This run uses the IHP SG13G2 PDK with a modified .lib file. The gates' delay, capacitance and power values were changed, so the results differ from those of the original IHP SG13G2. The other PDK files (.lef, .gds, wire RC) are unchanged.

$ cat src/rtl/axis_datapath_scheduler.sv
// Packet-level round-robin scheduler sharing one fixed-latency datapath between
// NUM_SRC AXI-Stream sources; results are tagged in order with the owning source ID.
module axis_datapath_scheduler #(
  parameter int NUM_SRC      = 4,
  parameter int DATA_WIDTH   = 8,
  parameter int MAX_INFLIGHT = 4,
  parameter int GAP_CYCLES   = 0,
  localparam int ID_W        = (NUM_SRC > 2) ? $clog2(NUM_SRC) : 1
) (
  input  logic                          clk,
  input  logic                          rst,
  input  logic [NUM_SRC*DATA_WIDTH-1:0] s_axis_tdata,
  input  logic [NUM_SRC-1:0]            s_axis_tvalid,
  input  logic [NUM_SRC-1:0]            s_axis_tlast,
  output logic [NUM_SRC-1:0]            s_axis_tready,
  output logic [DATA_WIDTH-1:0]         dp_tdata,
  output logic                          dp_tvalid,
  output logic                          dp_tlast,
  input  logic [DATA_WIDTH-1:0]         dp_res_tdata,
  input  logic                          dp_res_tvalid,
  input  logic                          dp_res_tlast,
  output logic [DATA_WIDTH-1:0]         m_axis_tdata,
  output logic                          m_axis_tvalid,
  output logic                          m_axis_tlast,
  output logic [ID_W-1:0]               m_axis_tdest,
  output logic                          busy,
  output logic                          err_unexpected
);

  localparam int PW = $clog2(MAX_INFLIGHT);
  localparam logic [7:0] GAP_LOAD = (GAP_CYCLES > 0) ? 8'(GAP_CYCLES - 1) : 8'd0;

  // state | meaning
  // IDLE  | waiting for a valid source and a free ID FIFO slot
  // XFER  | forwarding the granted source's packet to dp_*
  // GAP   | forced idle between packets, gap_cnt counts down to 0
  typedef enum logic [1:0] {IDLE = 2'd0, XFER = 2'd1, GAP = 2'd2} state_t;

  state_t                state_q, state_d;
  logic [ID_W-1:0]       grant_q, grant_d;
  logic [ID_W-1:0]       rr_ptr_q, rr_ptr_d;
  logic [7:0]            gap_cnt_q, gap_cnt_d;
  logic [ID_W-1:0]       pick_id, next_ptr;
  logic [ID_W:0]         rr_sum;
  logic                  pick_found;
  logic                  beat, beat_last, push, pop;

  logic [ID_W-1:0]       fifo_q [MAX_INFLIGHT];
  logic [PW-1:0]         wr_ptr_q, rd_ptr_q;
  logic [PW:0]           count_q;
  logic                  fifo_full, fifo_empty;

  logic [DATA_WIDTH-1:0] src_data [NUM_SRC];
  logic [DATA_WIDTH-1:0] dp_tdata_q, m_tdata_q;
  logic                  dp_tvalid_q, dp_tlast_q, m_tvalid_q, m_tlast_q, err_q;
  logic [ID_W-1:0]       m_tdest_q;

  for (genvar i = 0; i < NUM_SRC; i++) begin : g_src
    assign src_data[i] = s_axis_tdata[i*DATA_WIDTH +: DATA_WIDTH];
  end

  assign fifo_full  = (count_q == (PW+1)'(MAX_INFLIGHT));
  assign fifo_empty = (count_q == '0);
  assign beat       = (state_q == XFER) && s_axis_tvalid[grant_q];
  assign beat_last  = beat && s_axis_tlast[grant_q];
  assign next_ptr   = (grant_q == ID_W'(NUM_SRC - 1)) ? '0 : grant_q + 1'b1;
  assign pop        = dp_res_tvalid && dp_res_tlast && !fifo_empty;

  // First valid source at or after rr_ptr, wrapping modulo NUM_SRC
  always_comb begin
    rr_sum     = '0;
    pick_found = 1'b0;
    pick_id    = '0;
    for (int k = 0; k < NUM_SRC; k++) begin
      rr_sum = {1'b0, rr_ptr_q} + (ID_W+1)'(k);
      if (rr_sum >= (ID_W+1)'(NUM_SRC)) rr_sum = rr_sum - (ID_W+1)'(NUM_SRC);
      if (!pick_found && s_axis_tvalid[rr_sum[ID_W-1:0]]) begin
        pick_found = 1'b1;
        pick_id    = rr_sum[ID_W-1:0];
      end
    end
  end

  always_ff @(posedge clk or posedge rst) begin
    if (rst) begin
      state_q   <= IDLE;
      grant_q   <= '0;
      rr_ptr_q  <= '0;
      gap_cnt_q <= '0;
    end else begin
      state_q   <= state_d;
      grant_q   <= grant_d;
      rr_ptr_q  <= rr_ptr_d;
      gap_cnt_q <= gap_cnt_d;
    end
  end

  always_comb begin
    state_d   = state_q;
    grant_d   = grant_q;
    rr_ptr_d  = rr_ptr_q;
    gap_cnt_d = gap_cnt_q;
    push      = 1'b0;
    case (state_q)
      IDLE: begin
        if (pick_found && !fifo_full) begin
          grant_d = pick_id;
          push    = 1'b1;
          state_d = XFER;
        end
      end
      XFER: begin
        if (beat_last) begin
          rr_ptr_d = next_ptr;
          if (GAP_CYCLES > 0) begin
            state_d   = GAP;
            gap_cnt_d = GAP_LOAD;
          end else begin
            state_d = IDLE;
          end
        end
      end
      GAP: begin
        if (gap_cnt_q == 8'd0) state_d = IDLE;
        else gap_cnt_d = gap_cnt_q - 8'd1;
      end
      default: state_d = IDLE;
    endcase
  end

  always_comb begin
    s_axis_tready = '0;
    if (state_q == XFER) s_axis_tready[grant_q] = 1'b1;
    busy = (state_q != IDLE) || !fifo_empty;
  end

  always_ff @(posedge clk or posedge rst) begin
    if (rst) begin
      dp_tdata_q  <= '0;
      dp_tvalid_q <= 1'b0;
      dp_tlast_q  <= 1'b0;
    end else begin
      dp_tvalid_q <= beat;
      dp_tlast_q  <= beat_last;
      if (beat) dp_tdata_q <= src_data[grant_q];
    end
  end

  always_ff @(posedge clk) begin
    if (push) fifo_q[wr_ptr_q] <= pick_id;
  end

  always_ff @(posedge clk or posedge rst) begin
    if (rst) begin
      wr_ptr_q <= '0;
      rd_ptr_q <= '0;
      count_q  <= '0;
    end else begin
      if (push) wr_ptr_q <= wr_ptr_q + 1'b1;
      if (pop)  rd_ptr_q <= rd_ptr_q + 1'b1;
      case ({push, pop})
        2'b10:   count_q <= count_q + 1'b1;
        2'b01:   count_q <= count_q - 1'b1;
        default: count_q <= count_q;
      endcase
    end
  end

  // Results with no outstanding packet are still forwarded, tagged as source 0
  always_ff @(posedge clk or posedge rst) begin
    if (rst) begin
      m_tdata_q  <= '0;
      m_tvalid_q <= 1'b0;
      m_tlast_q  <= 1'b0;
      m_tdest_q  <= '0;
      err_q      <= 1'b0;
    end else begin
      m_tdata_q  <= dp_res_tdata;
      m_tvalid_q <= dp_res_tvalid;
      m_tlast_q  <= dp_res_tlast;
      m_tdest_q  <= fifo_empty ? '0 : fifo_q[rd_ptr_q];
      err_q      <= err_q | (dp_res_tvalid && dp_res_tlast && fifo_empty);
    end
  end

  assign dp_tdata       = dp_tdata_q;
  assign dp_tvalid      = dp_tvalid_q;
  assign dp_tlast       = dp_tlast_q;
  assign m_axis_tdata   = m_tdata_q;
  assign m_axis_tvalid  = m_tvalid_q;
  assign m_axis_tlast   = m_tlast_q;
  assign m_axis_tdest   = m_tdest_q;
  assign err_unexpected = err_q;

endmodule

$ cat config.mk
export PLATFORM = ihp-sg13g2
export DESIGN_NAME = axis_datapath_scheduler
export DESIGN_NICKNAME = d
export VERILOG_FILES = /design/src/rtl/axis_datapath_scheduler.sv
export SDC_FILE = /design/constraint.sdc
export NUM_CORES = 1
export LEC_CHECK = 0
export BUFFER_PORTS_ARGS = -buffer_cell sg13g2_buf_2
export CORE_ASPECT_RATIO = 0.9
export CORE_MARGIN = 24
export CORE_UTILIZATION = 50
export DETAILED_ROUTE_END_ITERATION = 7
export LIB_FILES = /design/modified/sg13g2_stdcell_typ_1p20V_25C.lib
export PLACE_DENSITY_LB_ADDON = 0.08
export SLEW_MARGIN = 10
export SYNTH_ARGS = -nofsm -noshare
export SYNTH_HDL_FRONTEND = slang
export SYNTH_SLANG_ARGS = --single-unit
$ cat constraint.sdc
create_clock -name clk -period 0.8 [get_ports clk]
set_input_delay 0.16 -clock clk [delete_from_list [all_inputs] [get_ports clk]]
set_output_delay 0.16 -clock clk [all_outputs]
set_load 0.01 [all_outputs]
$ cat ihp-sg13g2_excerpts/config.mk
# Some lines of ihp-sg13g2/config.mk
# The design's config.mk overrides what is set with ?=.
export DONT_USE_CELLS += \
sg13g2_lgcp_1 \
sg13g2_sighold \
sg13g2_slgcp_1 \
sg13g2_dfrbp_2
export IO_PLACER_V ?= Metal2
export IO_PLACER_H ?= Metal3
export MIN_ROUTING_LAYER    ?= Metal2
export MAX_ROUTING_LAYER    ?= Metal5
$ cat ihp-sg13g2_excerpts/tech.lef
# Some lines of ihp-sg13g2/lef/sg13g2_tech.lef
LAYER Metal2
  TYPE ROUTING ;
  DIRECTION VERTICAL ;
  PITCH 0.48 ;
  WIDTH 0.20 ;
END Metal2
LAYER Metal3
  TYPE ROUTING ;
  DIRECTION HORIZONTAL ;
  PITCH 0.42 ;
  WIDTH 0.20 ;
END Metal3
LAYER Metal4
  TYPE ROUTING ;
  DIRECTION VERTICAL ;
  PITCH 0.48 ;
  WIDTH 0.20 ;
END Metal4
LAYER Metal5
  TYPE ROUTING ;
  DIRECTION HORIZONTAL ;
  PITCH 0.42 ;
  WIDTH 0.20 ;
END Metal5
# Some lines of ihp-sg13g2/lef/sg13g2_stdcell.lef
SITE CoreSite
  CLASS CORE ;
  SIZE 0.48 BY 3.78 ;
END CoreSite
$ cat ihp-sg13g2_excerpts/setRC.tcl
# Some lines of ihp-sg13g2/setRC.tcl
# kohm/um and pF/um, for estimates until the routed wires are extracted.
set_layer_rc -layer Metal2 -resistance 2.53519E-03 -capacitance 1.69121E-04
set_layer_rc -layer Metal3 -resistance 1.54329E-03 -capacitance 1.82832E-04
set_layer_rc -layer Metal4 -resistance 6.31424E-04 -capacitance 1.66454E-04
set_layer_rc -layer Metal5 -resistance 6.84051E-04 -capacitance 8.57431E-05
set_wire_rc -signal -resistance 2.07259E-03 -capacitance 1.73072E-04
set_wire_rc -clock -resistance 2.48603E-03 -capacitance 1.44812E-04
$ cat ihp-sg13g2_excerpts/modified/cells.lib
/* modified .lib (not the original values) */
/* An excerpt, not the whole library; the values are the modified ones that the flow read. Cells:
   for some kinds of gate, the type with the most total area after synthesis of the first run. Some
   cells of the worst setup path after synthesis of the first run are included. Delay tables are
   given for some arcs of that path, cut to the rows and columns near its slews and loads. Of an
   arc's conditions, only those that set its delay on the path are kept. Further tables are
   examples, with their first few index points only. Other cells, attributes and tables are omitted.
   */
/* /design/modified/sg13g2_stdcell_typ_1p20V_25C.lib (modified) */
library (sg13g2_stdcell_typ_1p20V_25C) {
  delay_model : table_lookup;
  capacitive_load_unit (1,pf);
  leakage_power_unit : "1pW";
  time_unit : "1ns";
  voltage_unit : "1V";
  nom_voltage : 1.2;
  power_lut_template (POWER_7x7ds1) {
    variable_1 : input_transition_time;
    variable_2 : total_output_net_capacitance;
  }
  lu_table_template (TIMING_DELAY_7x7ds1) {
    variable_1 : input_net_transition;
    variable_2 : total_output_net_capacitance;
  }
  power_lut_template (passive_POWER_7x1ds1) {
    variable_1 : input_transition_time;
  }
  cell (sg13g2_a221oi_1) {
    area : 14.5152;
    cell_leakage_power : 195.741;
    pin (Y) {
      direction : "output";
      function : "!((A1*A2)+(B1*B2)+C1)";
      max_capacitance : 0.3;
      timing () {
        related_pin : "A1";
        timing_sense : negative_unate;
        timing_type : combinational;
        cell_rise (TIMING_DELAY_7x7ds1) {
          index_1 ("0.0186, 0.0966");
          index_2 ("0.001, 0.0234, 0.039");
          values ( \
            "0.0704814, 0.202851, 0.293648", \
            "0.0891904, 0.222948, 0.313971" \
          );
        }
      }
      internal_power () {
        related_pin : "C1";
        rise_power (POWER_7x7ds1) {
          index_1 ("0.0186, 0.0966");
          index_2 ("0.001, 0.0234, 0.039");
          values ( \
            "0.00607051, 0.00657949, 0.00658118", \
            "0.00583712, 0.00619021, 0.00624654" \
          );
        }
      }
    }
    pin (A1) {
      direction : "input";
      capacitance : 0.00284789;
    }
    pin (A2) {
      direction : "input";
      capacitance : 0.00288237;
    }
    pin (B1) {
      direction : "input";
      capacitance : 0.00280755;
    }
    pin (B2) {
      direction : "input";
      capacitance : 0.00289977;
    }
    pin (C1) {
      direction : "input";
      capacitance : 0.00274166;
    }
  }
  cell (sg13g2_and2_1) {
    area : 9.072;
    cell_leakage_power : 180.269;
    pin (X) {
      direction : "output";
      function : "(A*B)";
      max_capacitance : 0.3;
      timing () {
        related_pin : "A";
        timing_sense : positive_unate;
        timing_type : combinational;
        cell_rise (TIMING_DELAY_7x7ds1) {
          index_1 ("0.0186, 0.0966");
          index_2 ("0.001, 0.0234, 0.039");
          values ( \
            "0.0331487, 0.067541, 0.0893925", \
            "0.0492436, 0.0841225, 0.105936" \
          );
        }
      }
    }
    pin (A) {
      direction : "input";
      capacitance : 0.00231373;
    }
    pin (B) {
      direction : "input";
      capacitance : 0.00230787;
    }
  }
  cell (sg13g2_buf_8) {
    area : 23.5872;
    cell_leakage_power : 838.155;
    pin (X) {
      direction : "output";
      function : "A";
      max_capacitance : 2.4;
      timing () {
        related_pin : "A";
        timing_sense : positive_unate;
        timing_type : combinational;
        cell_rise (TIMING_DELAY_7x7ds1) {
          index_1 ("0.0186, 0.0966, 0.174");
          index_2 ("0.001, 0.1872");
          values ( \
            "0.03017, 0.0695039", \
            "0.0505864, 0.0905553", \
            "0.063869, 0.104898" \
          );
        }
      }
    }
    pin (A) {
      direction : "input";
      capacitance : 0.0109642;
    }
  }
  cell (sg13g2_dfrbpq_1) {
    area : 48.9888;
    cell_leakage_power : 464.57;
    pin (Q) {
      direction : "output";
      function : "IQ";
      max_capacitance : 0.3;
      timing () {
        related_pin : "CLK";
        timing_sense : non_unate;
        timing_type : rising_edge;
        cell_rise (TIMING_DELAY_7x7ds1) {
          index_1 ("0.0186, 0.0966");
          index_2 ("0.001, 0.0234, 0.039");
          values ( \
            "0.0859716, 0.121856, 0.14568", \
            "0.106636, 0.142836, 0.166724" \
          );
        }
      }
    }
    pin (CLK) {
      direction : "input";
      capacitance : 0.00249271;
      internal_power () {
        rise_power (passive_POWER_7x1ds1) {
          index_1 ("0.0186, 0.0966");
          values ( \
            "0.0128143, 0.0123662" \
          );
        }
      }
    }
    pin (D) {
      direction : "input";
      capacitance : 0.00127766;
    }
    pin (RESET_B) {
      direction : "input";
      capacitance : 0.00457799;
    }
    ff (IQ,IQN) {
      clear : "RESET_B'";
      clocked_on : "CLK";
      next_state : "D";
    }
  }
  cell (sg13g2_inv_1) {
    area : 5.4432;
    cell_leakage_power : 67.4134;
    pin (Y) {
      direction : "output";
      function : "!(A)";
      max_capacitance : 0.3;
      timing () {
        related_pin : "A";
        timing_sense : negative_unate;
        timing_type : combinational;
        cell_rise (TIMING_DELAY_7x7ds1) {
          index_1 ("0.0186, 0.0966, 0.174");
          index_2 ("0.001, 0.0234, 0.039");
          values ( \
            "0.0102824, 0.0424484, 0.0640685", \
            "0.0199167, 0.0636895, 0.086171", \
            "0.0247296, 0.080515, 0.105619" \
          );
        }
      }
    }
    pin (A) {
      direction : "input";
      capacitance : 0.00364166;
    }
  }
  cell (sg13g2_mux2_1) {
    area : 18.144;
    pin (X) {
      direction : "output";
      function : "(!S*A0)+(S*A1)";
      max_capacitance : 0.3;
      timing () {
        related_pin : "A1";
        timing_sense : positive_unate;
        timing_type : combinational;
        cell_rise (TIMING_DELAY_7x7ds1) {
          index_1 ("0.0186, 0.0966");
          index_2 ("0.001, 0.0234, 0.039");
          values ( \
            "0.0406875, 0.0809501, 0.104952", \
            "0.058784, 0.0999466, 0.124034" \
          );
        }
      }
    }
    pin (A0) {
      direction : "input";
      capacitance : 0.00380935;
    }
    pin (A1) {
      direction : "input";
      capacitance : 0.00395192;
    }
    pin (S) {
      direction : "input";
      capacitance : 0.00691892;
    }
  }
  cell (sg13g2_mux4_1) {
    area : 38.1024;
    cell_leakage_power : 669.564;
    pin (X) {
      direction : "output";
      function : "(A0*(!S0*!S1))+(A1*(S0*!S1))+(A2*(!S0*S1))+(A3*(S0*S1))";
      max_capacitance : 0.3;
      internal_power () {
        related_pin : "S1";
        rise_power (POWER_7x7ds1) {
          index_1 ("0.0186, 0.0966, 0.174");
          index_2 ("0.001, 0.0234, 0.039");
          values ( \
            "0.00713901, 0.00742624, 0.00747012", \
            "0.00742068, 0.00776858, 0.00779143", \
            "0.00768175, 0.00794488, 0.008014" \
          );
        }
      }
    }
    pin (A0) {
      direction : "input";
      capacitance : 0.00381189;
    }
    pin (A1) {
      direction : "input";
      capacitance : 0.00378084;
    }
    pin (A2) {
      direction : "input";
      capacitance : 0.00381004;
    }
    pin (A3) {
      direction : "input";
      capacitance : 0.00389465;
    }
    pin (S0) {
      direction : "input";
      capacitance : 0.0113008;
    }
    pin (S1) {
      direction : "input";
      capacitance : 0.00687473;
    }
  }
  cell (sg13g2_nand2b_1) {
    area : 9.072;
    cell_leakage_power : 155.628;
    pin (Y) {
      direction : "output";
      function : "!(!A_N*B)";
      max_capacitance : 0.3;
      timing () {
        related_pin : "A_N";
        timing_sense : positive_unate;
        timing_type : combinational;
        cell_rise (TIMING_DELAY_7x7ds1) {
          index_1 ("0.0186, 0.0966");
          index_2 ("0.001, 0.0234");
          values ( \
            "0.0270867, 0.0611328", \
            "0.0444294, 0.0787722" \
          );
        }
      }
    }
    pin (A_N) {
      direction : "input";
      capacitance : 0.0029821;
    }
    pin (B) {
      direction : "input";
      capacitance : 0.00402374;
    }
  }
  cell (sg13g2_nor2_1) {
    area : 7.2576;
    cell_leakage_power : 58.0465;
    pin (Y) {
      direction : "output";
      function : "!(A+B)";
      max_capacitance : 0.3;
    }
    pin (A) {
      direction : "input";
      capacitance : 0.00288865;
    }
    pin (B) {
      direction : "input";
      capacitance : 0.00277311;
    }
  }
  cell (sg13g2_nor4_2) {
    area : 21.7728;
    pin (Y) {
      direction : "output";
      function : "!(A+B+C+D)";
      max_capacitance : 0.6;
      timing () {
        related_pin : "A";
        timing_sense : negative_unate;
        timing_type : combinational;
        cell_rise (TIMING_DELAY_7x7ds1) {
          index_1 ("0.0186, 0.0966");
          index_2 ("0.001, 0.0468, 0.078");
          values ( \
            "0.0922993, 0.320475, 0.47351", \
            "0.113428, 0.34206, 0.495644" \
          );
        }
      }
    }
    pin (A) {
      direction : "input";
      capacitance : 0.00547094;
    }
    pin (B) {
      direction : "input";
      capacitance : 0.0054313;
    }
    pin (C) {
      direction : "input";
      capacitance : 0.00538846;
    }
    pin (D) {
      direction : "input";
      capacitance : 0.00525727;
    }
  }
  cell (sg13g2_o21ai_1) {
    area : 9.072;
    cell_leakage_power : 150.702;
    pin (Y) {
      direction : "output";
      function : "!((A1+A2)*B1)";
      max_capacitance : 0.3;
      timing () {
        related_pin : "A1";
        timing_sense : negative_unate;
        timing_type : combinational;
        cell_rise (TIMING_DELAY_7x7ds1) {
          index_1 ("0.0186, 0.0966, 0.174");
          index_2 ("0.001, 0.0234, 0.039");
          values ( \
            "0.0387681, 0.129704, 0.191971", \
            "0.055302, 0.148499, 0.21093", \
            "0.0660527, 0.164584, 0.227243" \
          );
        }
      }
    }
    pin (A1) {
      direction : "input";
      capacitance : 0.00357384;
    }
    pin (A2) {
      direction : "input";
      capacitance : 0.00354104;
    }
    pin (B1) {
      direction : "input";
      capacitance : 0.00340221;
    }
  }
  cell (sg13g2_or2_1) {
    area : 9.072;
    cell_leakage_power : 153.959;
    pin (X) {
      direction : "output";
      function : "(A+B)";
      max_capacitance : 0.3;
    }
    pin (A) {
      direction : "input";
      capacitance : 0.00328344;
    }
    pin (B) {
      direction : "input";
      capacitance : 0.00305517;
    }
  }
  cell (sg13g2_or2_2) {
    area : 10.8864;
    pin (X) {
      direction : "output";
      function : "(A+B)";
      max_capacitance : 0.6;
      timing () {
        related_pin : "B";
        timing_sense : positive_unate;
        timing_type : combinational;
        cell_rise (TIMING_DELAY_7x7ds1) {
          index_1 ("0.0966, 0.174, 0.3294");
          index_2 ("0.001, 0.0468");
          values ( \
            "0.0889958, 0.151746", \
            "0.111768, 0.176359", \
            "0.144549, 0.213041" \
          );
        }
      }
    }
    pin (A) {
      direction : "input";
      capacitance : 0.0032666;
    }
    pin (B) {
      direction : "input";
      capacitance : 0.00303723;
    }
  }
  cell (sg13g2_tiehi) {
    area : 7.2576;
    cell_leakage_power : 50.5175;
    pin (L_HI) {
      direction : "output";
      function : "1";
    }
  }
  cell (sg13g2_xnor2_1) {
    area : 14.5152;
    cell_leakage_power : 229.825;
    pin (Y) {
      direction : "output";
      function : "!(A^B)";
      max_capacitance : 0.3;
      timing () {
        related_pin : "B";
        timing_sense : positive_unate;
        timing_type : combinational;
        when : "A";
        cell_rise (TIMING_DELAY_7x7ds1) {
          index_1 ("0.0186, 0.0966");
          index_2 ("0.001, 0.0234, 0.039");
          values ( \
            "0.060584, 0.120057, 0.158157", \
            "0.0892946, 0.150109, 0.188563" \
          );
        }
      }
    }
    pin (A) {
      direction : "input";
      capacitance : 0.00685858;
    }
    pin (B) {
      direction : "input";
      capacitance : 0.00620774;
    }
  }
}
Results with the modified .lib:
; Word-level counts from Yosys, hierarchy flattened
; Memory sizes are Yosys's and may differ from the RTL's.
; Cells that the tools add are included.
[word_totals]
ff_bits = 44
ramBits = 8
out_inout_bits = 28
elab_cells = 118
mem_count = 1
[memory_table]
columns = name, depth, word_bits, read_ports, rd_clocked_by_memory_dff, write_ports, line_no
row1 = fifo_q, 4, 2, 1, 0, 1, 48  ; logic [ID_W-1:0] fifo_q [MAX_INFLIGHT];
[op_classes]
addsub = 13
order_cmp = 11
eq_ne = 9
n_mux = 41
bitwise = 3
n_reduce_logical = 25
[ops]
columns = cell, n
row1 = $mux W2, 13
row2 = $bmux W8 S2, 1
row3 = $mux W8, 2
row4 = $lt A2 B3 Y1 const B, 5
row5 = $mux W1, 15
row6 = $bmux W1 S2, 6
row7 = $ge A3 B3 Y1 const B, 4
row8 = $logic_and A1 B1 Y1, 10
row9 = $logic_not A8 Y1, 1
row10 = $sub A2 B1 Y2 const B, 4
row11 = $sub A8 B1 Y8 const B, 1
row12 = $add A2 B1 Y2 const B, 3
row13 = $add A2 B2 Y3 const B, 2
row14 = $eq A2 B2 Y1 const B, 3
row15 = $ne A2 B2 Y1 const B, 3
row16 = $pmux W2 S3, 1
row17 = $pmux W3 S2, 1
row18 = $reduce_and A2 Y1, 3
row19 = $logic_not A1 Y1, 5
row20 = $eq A2 B1 Y1 const B, 2
row21 = $mux W4, 1
row22 = $reduce_bool A2 Y1, 2
row23 = $add A2 B1 Y3 const B, 1
row24 = $add A3 B1 Y3 const B, 1
row25 = other kinds (12), 12

; Logic depth before layout (Yosys ltp)
; Gate-level depths: netlist of the first run.
[depth]
depth_word = 19
mapped_depth = 6

; Worst setup path after synthesis of the first run
; No wires, ideal clock.
[synth_path]
path_type = input to register
from = input s_axis_tvalid[0]
to = register count_q[0]
setup_ns = 0.063
arrival_time_ns = 0.563
setup_slack_ns = 0.174
path_stages = 4
n_path_buf = 0
cell_sequence = nor4_2 or2_2 xnor2_1 mux2_1
[synth_via]
elab_chain_cells = 17
word_cells_on_any_way = 25
cone_classes = 2 x eq/ne / 15 x mux / 8 x reduce/logical
[synth_rtl]
columns = item, line_no
row1 = start: declaration, 13  ; input logic [NUM_SRC-1:0] s_axis_tvalid,
row2 = $bmux W1 S2, 77  ; if (!pick_found && s_axis_tvalid[rr_sum[ID_W-1:0]]) begin
row3 = $mux W1 (implied by the code), 77
row4 = $mux W1, 77
row5 = $logic_not A1 Y1, 77
row6 = $logic_and A1 B1 Y1, 77
row7 = $mux W1, 77
row8 = $logic_not A1 Y1, 77
row9 = $logic_and A1 B1 Y1, 77
row10 = $mux W1, 77
row11 = $logic_not A1 Y1, 77
row12 = $logic_and A1 B1 Y1, 77
row13 = $mux W1 *, 77
row14 = $logic_and A1 B1 Y1 *, 106  ; if (pick_found && !fifo_full) begin
row15 = $mux W1 *, 106
row16 = $mux W1 *, 104  ; case (state_q)
row17 = $eq A2 B1 Y1 / $eq A2 B2 Y1 (equally long branches), 161  ; case ({push, pop})
row18 = $pmux W3 S2 / $reduce_bool A2 Y1 (equally long branches), n/a
row19 = end signal: assignment, 162  ; 2'b10: count_q <= count_q + 1'b1;
row20 = end signal: assignment, 163  ; 2'b01: count_q <= count_q - 1'b1;
row21 = end signal: assignment, 164  ; default: count_q <= count_q;
row22 = end: declaration, 50  ; logic [PW:0] count_q;
; Every way passes the cells marked *; elsewhere a longest branch is shown, timed or not. The select of a mux whose other input is x is not followed.
; A chain may end at the register's enable or synchronous reset.

; Final worst setup path of the first run
[layout_path]
from = register grant_q[0]
to = output s_axis_tready[0]
[layout_via]
elab_chain_cells = 5
word_cells_on_any_way = 6
cone_classes = 2 x order compare / 3 x mux / 1 x reduce/logical
[layout_rtl]
columns = item, line_no
row1 = start: declaration, 40  ; logic [ID_W-1:0] grant_q, grant_d;
row2 = start signal: assignment, 92  ; grant_q <= grant_d;
row3 = $lt A2 B3 Y1 (implied by the code) / $ge A2 B1 Y1 (equally long branches), 133  ; if (state_q == XFER) s_axis_tready[grant_q] = 1'b1;
row4 = $logic_and A1 B1 Y1 (implied by the code), 133
row5 = $mux W1 (implied by the code), 133
row6 = $demux W1 S2 *, 133
row7 = $mux W4 *, 133
row8 = end: declaration, 15  ; output logic [NUM_SRC-1:0] s_axis_tready,
; Every way passes the cells marked *; elsewhere a longest branch is shown, timed or not.

; Cells and area after synthesis of the first run, for the excerpt's cell types
[synth_cell_usage]
columns = lib_cell, n, area_um2
row1 = dfrbpq_1, 43, 2106.5
row2 = mux4_1, 11, 419.1
row3 = mux2_1, 23, 417.3
row4 = a221oi_1, 6, 87.1
row5 = nor2_1, 8, 58.1
row6 = and2_1, 5, 45.4
row7 = nand2b_1, 5, 45.4
row8 = inv_1, 8, 43.5
row9 = xnor2_1, 3, 43.5
row10 = o21ai_1, 3, 27.2
row11 = buf_8, 1, 23.6
row12 = nor4_2, 1, 21.8
row13 = or2_1, 2, 18.1
row14 = or2_2, 1, 10.9
row15 = tiehi, 1, 7.3
row16 = types not in the excerpt (15), 34, 355.6
row17 = total, 155, 3730.4

; Slew, load and delay along the worst setup path after synthesis of the first run
; No wires, ideal clock.
[synth_path_start]
path_type = input to register
port_arrival_ns = 0.1600
[synth_path_arcs]
columns = lib_cell, pins, edge_in_out, in_slew_ns, output_load_pF, arc_delay_ns, t_out_ns
row1 = nor4_2, A to Y, fall to rise, 0.0000, 0.0148, 0.1560, 0.3160
row2 = or2_2, B to X, rise to rise, 0.1523, 0.0121, 0.1209, 0.4370
row3 = xnor2_1, B to Y, rise to rise, 0.0377, 0.0040, 0.0756, 0.5126
row4 = mux2_1, A1 to X, rise to rise, 0.0593, 0.0013, 0.0506, 0.5632
[synth_path_end]
arrival_time_ns = 0.5632
required_ns = 0.7373
setup_slack_ns = 0.1741

Results with the modified .lib:
==> results of run 1 <==
==> registers in the layout, indices dropped and copies added, names as in the netlist <==
signal	count
wr_ptr_q	2
state_q	1
dp_tvalid	1
m_axis_tvalid	1
err_unexpected	1
m_axis_tdest	2
grant_q	2
m_axis_tdata	8
rr_ptr_q	2
dp_tdata	8
fifo_q	8
m_axis_tlast	1
dp_tlast	1
rd_ptr_q	2
count_q	3
==> layout make-up <==
| type | count | area, sq um |
|---|---|---|
| clock buffers | 14 | 167 |
| inverters | 8 | 43.5 |
| flip-flops and latches | 43 | 2110 |
| tie cells | 8 | 58.1 |
| multi-input cells | 98 | 1520 |
| repair buffers | 95 | 836 |
| fillers | 343 | 2470 |
==> layout by cell type, fill, tap and decap left out, types with 6 or more instances in the layout <==
cell	netlist	layout
a221oi_1	6	6
buf_1	2	19
buf_2	2	81
buf_4	0	9
dfrbpq_1	43	43
inv_1	8	8
mux2_1	23	23
mux4_1	11	11
nor2_1	8	8
tiehi	1	8
==> cells by family after synthesis <==
group | count (synthesis) | share of synthesized area (%)
flops | 43 | 56.5
simple gates | 42 | 10.7
mux | 34 | 22.4
compound gates | 16 | 5.20
buf+inv | 13 | 2.68
xor+xnor | 6 | 2.33
other cells | 1 | 0.195
==> critical path, delay by kind of cell (launching register included) <==
family | cells | cell delay (ns)
AND/OR/NAND/NOR | 2 | 0.23
flip-flops | 1 | 0.15
buffers and inverters | 1 | 0.05
==> power by group through the flow <==
stage	Sequential, mW	Clock [mW]	Combinational [mW]
floorplan	5.14	0	2.29
global placement	5.21	0	3.01
detailed placement	5.25	0	3.11
CTS	5.23	1.01	3.12
global route	5.31	1.11	3.35
finish	5.23	0.980	3.10
==> per-layer routing <==
| layer | part of all wire [%] | track usage (%) | up-vias |
|---|---|---|---|
| Metal1 | - | - | 817 |
| Metal2 | 56 | 16.3 | 678 |
| Metal3 | 42 | 9.01 | 38 |
| Metal4 | 2.1 | 0.250 | 2 |
| Metal5 | 0.17 | 0 | - |
==> worst max-delay path by stage <==
stage / cells past startpoint / start / slack [ns] / to
floorplan: 4 / s_axis_tvalid[0] / 0.17 / count_q[0]$_DFFE_PP0P_
global placement: 5 / s_axis_tvalid[0] / 0.09 / count_q[0]$_DFFE_PP0P_
detailed placement: 5 / s_axis_tvalid[0] / 0.07 / count_q[0]$_DFFE_PP0P_
CTS: 3 / grant_q[0]$_DFFE_PP0P_ / 0.08 / s_axis_tready[0]
global route: 3 / grant_q[0]$_DFFE_PP0P_ / 0.02 / s_axis_tready[0]
finish: 3 / grant_q[0]$_DFFE_PP0P_ / 0.09 / s_axis_tready[0]
==> flow_summary.ini, run 1 <==
[cts]
htreeDepth = 3
clockBufferDepth = 2
cts_resized = 0
cts_buffers = 9
cts_setup_buffers = 0
hold_buffers = 0
clock-root-buffer = buf_4
cts_sinks = 43
path_clk_slew_ns = 0.02
insertion_delay_ns = 0.12
cts_tree = done

[setup_path]
rr_startpoint = count_q[0]$_DFFE_PP0P_
slowest_stage = dfrbpq_1
rr_worst_depth = 6
path_cells = nor2b_1 -> nor2b_1 -> buf_2
worst_ep_required_time_ns = 0.64
cp-end-kind = primary output
worstPathArrival_ns = 0.55
path_max_fanout = 8
crit_type = flip-flop to primary output
start_kind = flip-flop
cp_common_cell = nor2b_1
max_stage_delay_ns = 0.15
r2r-end = wr_ptr_q[1]$_DFFE_PP0P_
timing.reg2reg.setup_slack_ns = 0.14

[detailed_routing]
drc_errors = 0
drt-total-wl_um = 8130
drtIter0Drc = 76
drtPass1Iterations = 4
wl_metal3_um = 3400
vias = 1535
wire_per_inst_um = 30.6
drt-metal2-wl_um = 4550
dr_wl_metal4_um = 167
ant_nets = 0
avgViaCountPerCell = 5.77

[sta]
finalSetupViolations = 0
worstMarginPinSlew_ns = 0.197
slew_headroom_pct = 92.1
period_needed_ns = 0.706
final.setup_skew_ns = 0.00337
drv_fanout = 0
finalHoldViolations = 0
finalSetupTns_ns = 0
rsz0062_at_grt = no
fmax_mhz = 1420
hold_ws_ns = 0.0896
period_share_pct = 88.2
slew_violations = 0
setup_ws_ns = 0.0944

[floorplan]
die-area_sq_um = 18100
start_util_pct = 51.8
design.core.area_sq_um = 7200
num_tap_cells = 0
die_y_um = 130
ioPinCount = 80
num_rows = 21
die_w_um = 139

[pwr]
p_seq_share_pct = 56.2
pwr-share-comb_pct = 33.3
p_leak_nw = 178
internal_power_mw = 7.08
peakVddDrop_mv = 14.5
switchingPower_mw = 2.23
powerDensity_nw_per_um2 = 1970
switching_share_pct = 24.0
total_power_mw = 9.31
pwr-share-clk_pct = 10.5

[logic_synthesis]
synth_area_leaders = dfrbpq_1, mux4_1, mux2_1
yosys-top-cells-count = dfrbpq_1, mux2_1, mux4_1
netlist.area_leader.share_pct = 56.5
synth-seq-cells = 43
synth_cells = 155
yosysTopAreaCell = dfrbpq_1
synth_area_per_cell_sq_um = 24.1
yosys_warnings = 1
ys_types = 30
ys.flop_type = dfrbpq_1
yosysSeqAreaShare_pct = 56.5
yosysMostFrequentCell = dfrbpq_1
synth_area_sq_um = 3730

[global_route]
grt-ovfl-total = 0
grt_pass1_vias = 1660
antenna_found_initial = 0
grt_pass1_wl_um = 12100
grt_max_degree = 9
grt_util_all_layers_pct = 6.18

[status]
outcome = finished clean

[placement]
dp_cells = 252
dp_hpwl_um = 6760
dp_slack_ns = 0.0660
gp_congestion = 0.585
dpl_cell_area_sq_um = 4560
numPortBuffers = 79

[hold_path]
hold_end = m_axis_tdata[3]$_DFF_PP0_
min_from = dp_res_tdata[3]
hp-class = primary input to flip-flop
hold_depth = 1

[run]
max_cap_violations = 0

[finish]
drive_gt1_share_pct = 35.7
finish.cell_count_without_fillers = 266
fin_util_pct = 65.7
antenna_cells = 0
final_cell_area_sq_um = 4730
finalNetCount = 315
area.growth.synth_to_final_pct = 26.8
(Power assumes the default switching activity.)
==> run 2: changes to the inputs <==
--- a/config.mk
+++ b/config.mk
@@ -7,11 +7,10 @@
 export LEC_CHECK = 0
 export BUFFER_PORTS_ARGS = -buffer_cell sg13g2_buf_2
 export CORE_ASPECT_RATIO = 0.9
-export CORE_MARGIN = 24
 export CORE_UTILIZATION = 50
 export DETAILED_ROUTE_END_ITERATION = 7
 export LIB_FILES = /design/modified/sg13g2_stdcell_typ_1p20V_25C.lib
-export PLACE_DENSITY_LB_ADDON = 0.08
+export PLACE_DENSITY = 0.78
 export SLEW_MARGIN = 10
 export SYNTH_ARGS = -nofsm -noshare
 export SYNTH_HDL_FRONTEND = slang
Results with the modified .lib:
==> run 2 against run 1 <==
Against the previous run: routed wire length down 14%; design area rose by 0.12%; global-route usage grew 0.61 points; largest power group unchanged; final cell count up 0.38%; core utilization increased by 0.076 points; combinational power fell by 2%; worst hold slack better by 0.0012 ns; clock power about the same; maximum frequency increased by 2.1%; first-iteration DRC count down 3.9%; total power is 1.1% lower; count of clock-buffer cells in the layout stayed put.
==> flow_summary.ini, run 2 (synthesis results as in run 1) <==
[status]
outcome = finished clean

[setup_path]
start_kind = flip-flop
rr_worst_depth = 5
worstPathArrival_ns = 0.53
timing.reg2reg.setup_slack_ns = 0.16
cp-end-kind = primary output
path_max_fanout = 8
crit_type = flip-flop to primary output
rr_startpoint = count_q[0]$_DFFE_PP0P_
worst_ep_required_time_ns = 0.64
r2r-end = fifo_q[3][0]$_DFFE_PP_

[floorplan]
start_util_pct = 51.8
die_y_um = 117
die-area_sq_um = 14700
num_rows = 21
num_tap_cells = 0
design.core.area_sq_um = 7200
ioPinCount = 80
die_w_um = 126

[cts]
cts_tree = done
cts_sinks = 43
clockBufferDepth = 2
hold_buffers = 0
insertion_delay_ns = 0.12
cts_resized = 0
path_clk_slew_ns = 0.02
clock-root-buffer = buf_4
cts_setup_buffers = 0
htreeDepth = 3
cts_buffers = 9

[finish]
antenna_cells = 0
final_cell_mix = buf_2, dfrbpq_1, mux2_1, buf_1, mux4_1
layout_commonest_cell = buf_2
drive_gt1_share_pct = 35.2
finalNetCount = 316
final_cell_area_sq_um = 4730
area.growth.synth_to_final_pct = 26.9

[global_route]
grt_util_all_layers_pct = 6.79
antenna_found_initial = 0
grt_max_degree = 9
grt_pass1_wl_um = 10900
grt_pass1_vias = 1584
grt-ovfl-total = 0

[sta]
rsz0062_at_grt = no
finalSetupViolations = 0
period_share_pct = 86.4
slew_violations = 0
finalHoldViolations = 0
worstMarginPinSlew_ns = 0.190
period_needed_ns = 0.691
fmax_mhz = 1450
final.setup_skew_ns = 0.00269
slew_headroom_pct = 92.4
finalSetupTns_ns = 0
drv_fanout = 0

[detailed_routing]
drc_errors = 0
wire_per_inst_um = 26.3
vias = 1472
drtPass1Iterations = 4
drt-total-wl_um = 7020
avgViaCountPerCell = 5.51
ant_nets = 0
drtIter0Drc = 73

[pwr]
pwr-share-clk_pct = 10.6
peakVddDrop_mv = 13.1
pwr-share-comb_pct = 33.1
internal_power_mw = 7.08
switching_share_pct = 23.1
switchingPower_mw = 2.12
powerDensity_nw_per_um2 = 1940
p_seq_share_pct = 56.3
p_leak_nw = 178

[run]
max_cap_violations = 0

[placement]
dpl_cell_area_sq_um = 4570
numPortBuffers = 79
dp_hpwl_um = 5820
gp_congestion = 0.564

[hold_path]
hold_depth = 1
hold_end = m_axis_tdata[3]$_DFF_PP0_
min_from = dp_res_tdata[3]
hp-class = primary input to flip-flop
==> run 2: changes by cell type in the layout (fill, tap and decap cells not counted), sizes merged <==
cell,before,now
buf,109,110
==> run 2: metal layers <==
layer | up-vias | part of all wire (%) | wire length (um) | GRT usage (%)
Metal4 | 0 | 1.4 | 101 | 0.159
Metal3 | 18 | 42 | 2960 | 10.1
Metal5 | - | 0 | 0 | 0
Metal1 | 825 | - | - | -
Metal2 | 629 | 56 | 3960 | 17.7
==> run 2: metrics by stage <==
stage	utilization [%]	std cells	worst slack, ns	hold slack [ns]	power (mW)
floorplan	-	162	0.174	0.161	7.43
global placement	63.4	253	0.0931	0.155	8.21
detailed placement	63.4	253	0.0710	0.159	8.29
CTS	65.7	267	0.0971	0.0840	9.28
global route	65.7	267	0.0556	0.0752	9.64
finish	65.7	267	0.109	0.0908	9.20
==> run 2: layout make-up <==
class,count,area [sq um]
clock buffers,14,167
fillers,349,2470
inverters,8,43.5
multi-input cells,98,1520
flip-flops and latches,43,2110
tie cells,8,58.1
repair buffers,96,842
==> run 2: worst max path at each step <==
stage / startpoint / to / depth (start not counted)
finish: grant_q[0]$_DFFE_PP0P_ / s_axis_tready[0] / 3
global route: grant_q[0]$_DFFE_PP0P_ / s_axis_tready[0] / 3
CTS: grant_q[0]$_DFFE_PP0P_ / s_axis_tready[0] / 3
detailed placement: s_axis_tvalid[0] / count_q[0]$_DFFE_PP0P_ / 5
global placement: s_axis_tvalid[0] / count_q[0]$_DFFE_PP0P_ / 5
floorplan: s_axis_tvalid[0] / count_q[0]$_DFFE_PP0P_ / 4
==> run 2: power groups by stage <==
stage          sequential, mW  combinational [mW]  clock [mW]
3_3_place_gp             5.20                3.02           0
2_1_floorplan            5.14                2.29           0
6_report                 5.18                3.05       0.977
3_5_place_dp             5.20                3.09           0
4_1_cts                  5.19                3.08        1.01
5_1_grt                  5.26                3.28        1.09
==> run 2: critical path, stage by stage, from the launching register on <==
cell and delay, ns:
dfrbpq_1 0.14, nor2b_1 0.12, nor2b_1 0.11, buf_2 0.05
==> run 3: changes to the inputs <==
--- a/config.mk
+++ b/config.mk
@@ -10,7 +10,7 @@
 export CORE_UTILIZATION = 50
 export DETAILED_ROUTE_END_ITERATION = 7
 export LIB_FILES = /design/modified/sg13g2_stdcell_typ_1p20V_25C.lib
-export PLACE_DENSITY = 0.78
+export PLACE_DENSITY = 0.81
 export SLEW_MARGIN = 10
 export SYNTH_ARGS = -nofsm -noshare
 export SYNTH_HDL_FRONTEND = slang
Results with the modified .lib:
==> run 3 against run 2 <==
Against the previous run: critical path depth unchanged; die area unchanged; via count increased by 2.0%; global-route usage increased by 0.29 points; setup slack got worse by 0.027 ns.
==> flow_summary.ini, run 3 (synthesis results as in run 1) <==
[status]
outcome = finished clean

[setup_path]
path_max_fanout = 8
cp-end-kind = primary output
start_kind = flip-flop
crit_buf_inv = 2
path_cells = buf_1 -> and2_1 -> buf_2
max_stage_delay_ns = 0.18
crit_family = buffers and inverters
rr_startpoint = count_q[0]$_DFFE_PP0P_
worstPathArrival_ns = 0.56
r2r-end = wr_ptr_q[1]$_DFFE_PP0P_
timing.reg2reg.setup_slack_ns = 0.14
slowest_stage = buf_1
worst_ep_required_time_ns = 0.64
crit_type = flip-flop to primary output
rr_worst_depth = 6

[hold_path]
hp-class = primary input to flip-flop
min_from = dp_res_tdata[3]
hold_depth = 1
hold_end = m_axis_tdata[3]$_DFF_PP0_

[finish]
finalNetCount = 314
final_cell_area_sq_um = 4720
drive_gt1_share_pct = 35.1
antenna_cells = 0
seqCellArea_sq_um = 2110
area.growth.synth_to_final_pct = 26.5
layout_commonest_cell = buf_2
n_fill_cell = 328
final_cell_mix = buf_2, dfrbpq_1, mux2_1, buf_1, mux4_1
multi_input_comb_area_sq_um = 1520

[pwr]
switchingPower_mw = 2.15
internal_power_mw = 7.07
p_seq_share_pct = 56.4
powerDensity_nw_per_um2 = 1950
p_leak_nw = 182
switching_share_pct = 23.3
peakVddDrop_mv = 36.0
pwr-share-comb_pct = 33.1
pwr-share-clk_pct = 10.6

[cts]
path_clk_slew_ns = 0.02
cts_buffers = 9
cts_resized = 0
clock-root-buffer = buf_4
cts_tree = done
cts_setup_buffers = 0
hold_buffers = 0
clockBufferDepth = 2
insertion_delay_ns = 0.12
cts_sinks = 43
htreeDepth = 3

[sta]
rsz0062_at_grt = no
period_share_pct = 89.8
fmax_mhz = 1390
finalHoldViolations = 0
worstMarginPinSlew_ns = 0.202
final.setup_skew_ns = 0.00401
slew_violations = 0
finalSetupTns_ns = 0
period_needed_ns = 0.718
finalSetupViolations = 0
drv_fanout = 0
setup_ws_ns = 0.0820
slew_headroom_pct = 92.0

[floorplan]
design.core.area_sq_um = 7200
die_y_um = 117
start_util_pct = 51.8
num_tap_cells = 0
num_rows = 21
die_w_um = 126
ioPinCount = 80
die-area_sq_um = 14700

[detailed_routing]
drtPass1Iterations = 4
drtIter0Drc = 129
avgViaCountPerCell = 5.67
wire_per_inst_um = 27.1
vias = 1502
ant_nets = 0
drt-total-wl_um = 7180
drc_errors = 0

[placement]
gp_congestion = 0.586
numPortBuffers = 79
dp_hpwl_um = 5990
dpl_cell_area_sq_um = 4550
dp_slack_ns = 0.0765

[global_route]
grt_pass1_wl_um = 11400
grt_util_all_layers_pct = 7.08
grt-ovfl-total = 0
antenna_found_initial = 0
grt_max_degree = 9
grt_pass1_vias = 1654

[run]
max_cap_violations = 0
-- run 3: changes by cell type in the layout (fill, tap and decap cells not counted) --
cell	delta
buf_1	-1
buf_2	-1
-- run 3: worst max-delay path by stage --
stage	from	to	slack, ns	cells past startpoint
4_1_cts	grant_q[1]$_DFFE_PP0P_	s_axis_tready[2]	0.08	3
3_5_place_dp	s_axis_tvalid[0]	count_q[0]$_DFFE_PP0P_	0.08	5
6_report	grant_q[1]$_DFFE_PP0P_	s_axis_tready[2]	0.08	3
5_1_grt	grant_q[1]$_DFFE_PP0P_	s_axis_tready[3]	0.04	3
2_1_floorplan	s_axis_tvalid[0]	count_q[0]$_DFFE_PP0P_	0.17	4
3_3_place_gp	s_axis_tvalid[0]	count_q[0]$_DFFE_PP0P_	0.09	5
-- run 3: layout make-up --
class	count	share of cell area, %
Sequential cell	43	44.7
Multi-Input combinational cell	98	32.2
Timing Repair Buffer	94	17.5
Clock buffer	14	3.54
Tie cell	8	1.23
Inverter	8	0.923
-- run 3: power groups by stage --
stage,Sequential (mW),Combinational [mW],Clock [mW]
after floorplan,5.14,2.29,0
after global placement,5.20,2.98,0
after detailed placement,5.22,3.07,0
after CTS,5.21,3.06,1.00
after global routing,5.29,3.28,1.10
final,5.20,3.05,0.976
-- run 3: metal layers --
metal | global-route usage, % | part of all wire [%] | wire length [um] | up-vias
Metal1 | - | - | - | 820
Metal2 | 18.0 | 52 | 3760 | 648
Metal3 | 10.9 | 45 | 3240 | 32
Metal4 | 0.254 | 2.3 | 166 | 2
Metal5 | 0 | 0.13 | 9 | -
-- run 3: metrics by stage --
step                      cells  hold slack [ns]  total power [mW]  util (%)
after floorplan             162            0.161              7.43         -
after global placement      251            0.154              8.18      63.2
after detailed placement    251            0.157              8.29      63.2
after CTS                   265           0.0845              9.28      65.5
after global routing        265           0.0708              9.67      65.5
final                       265           0.0898              9.22      65.5
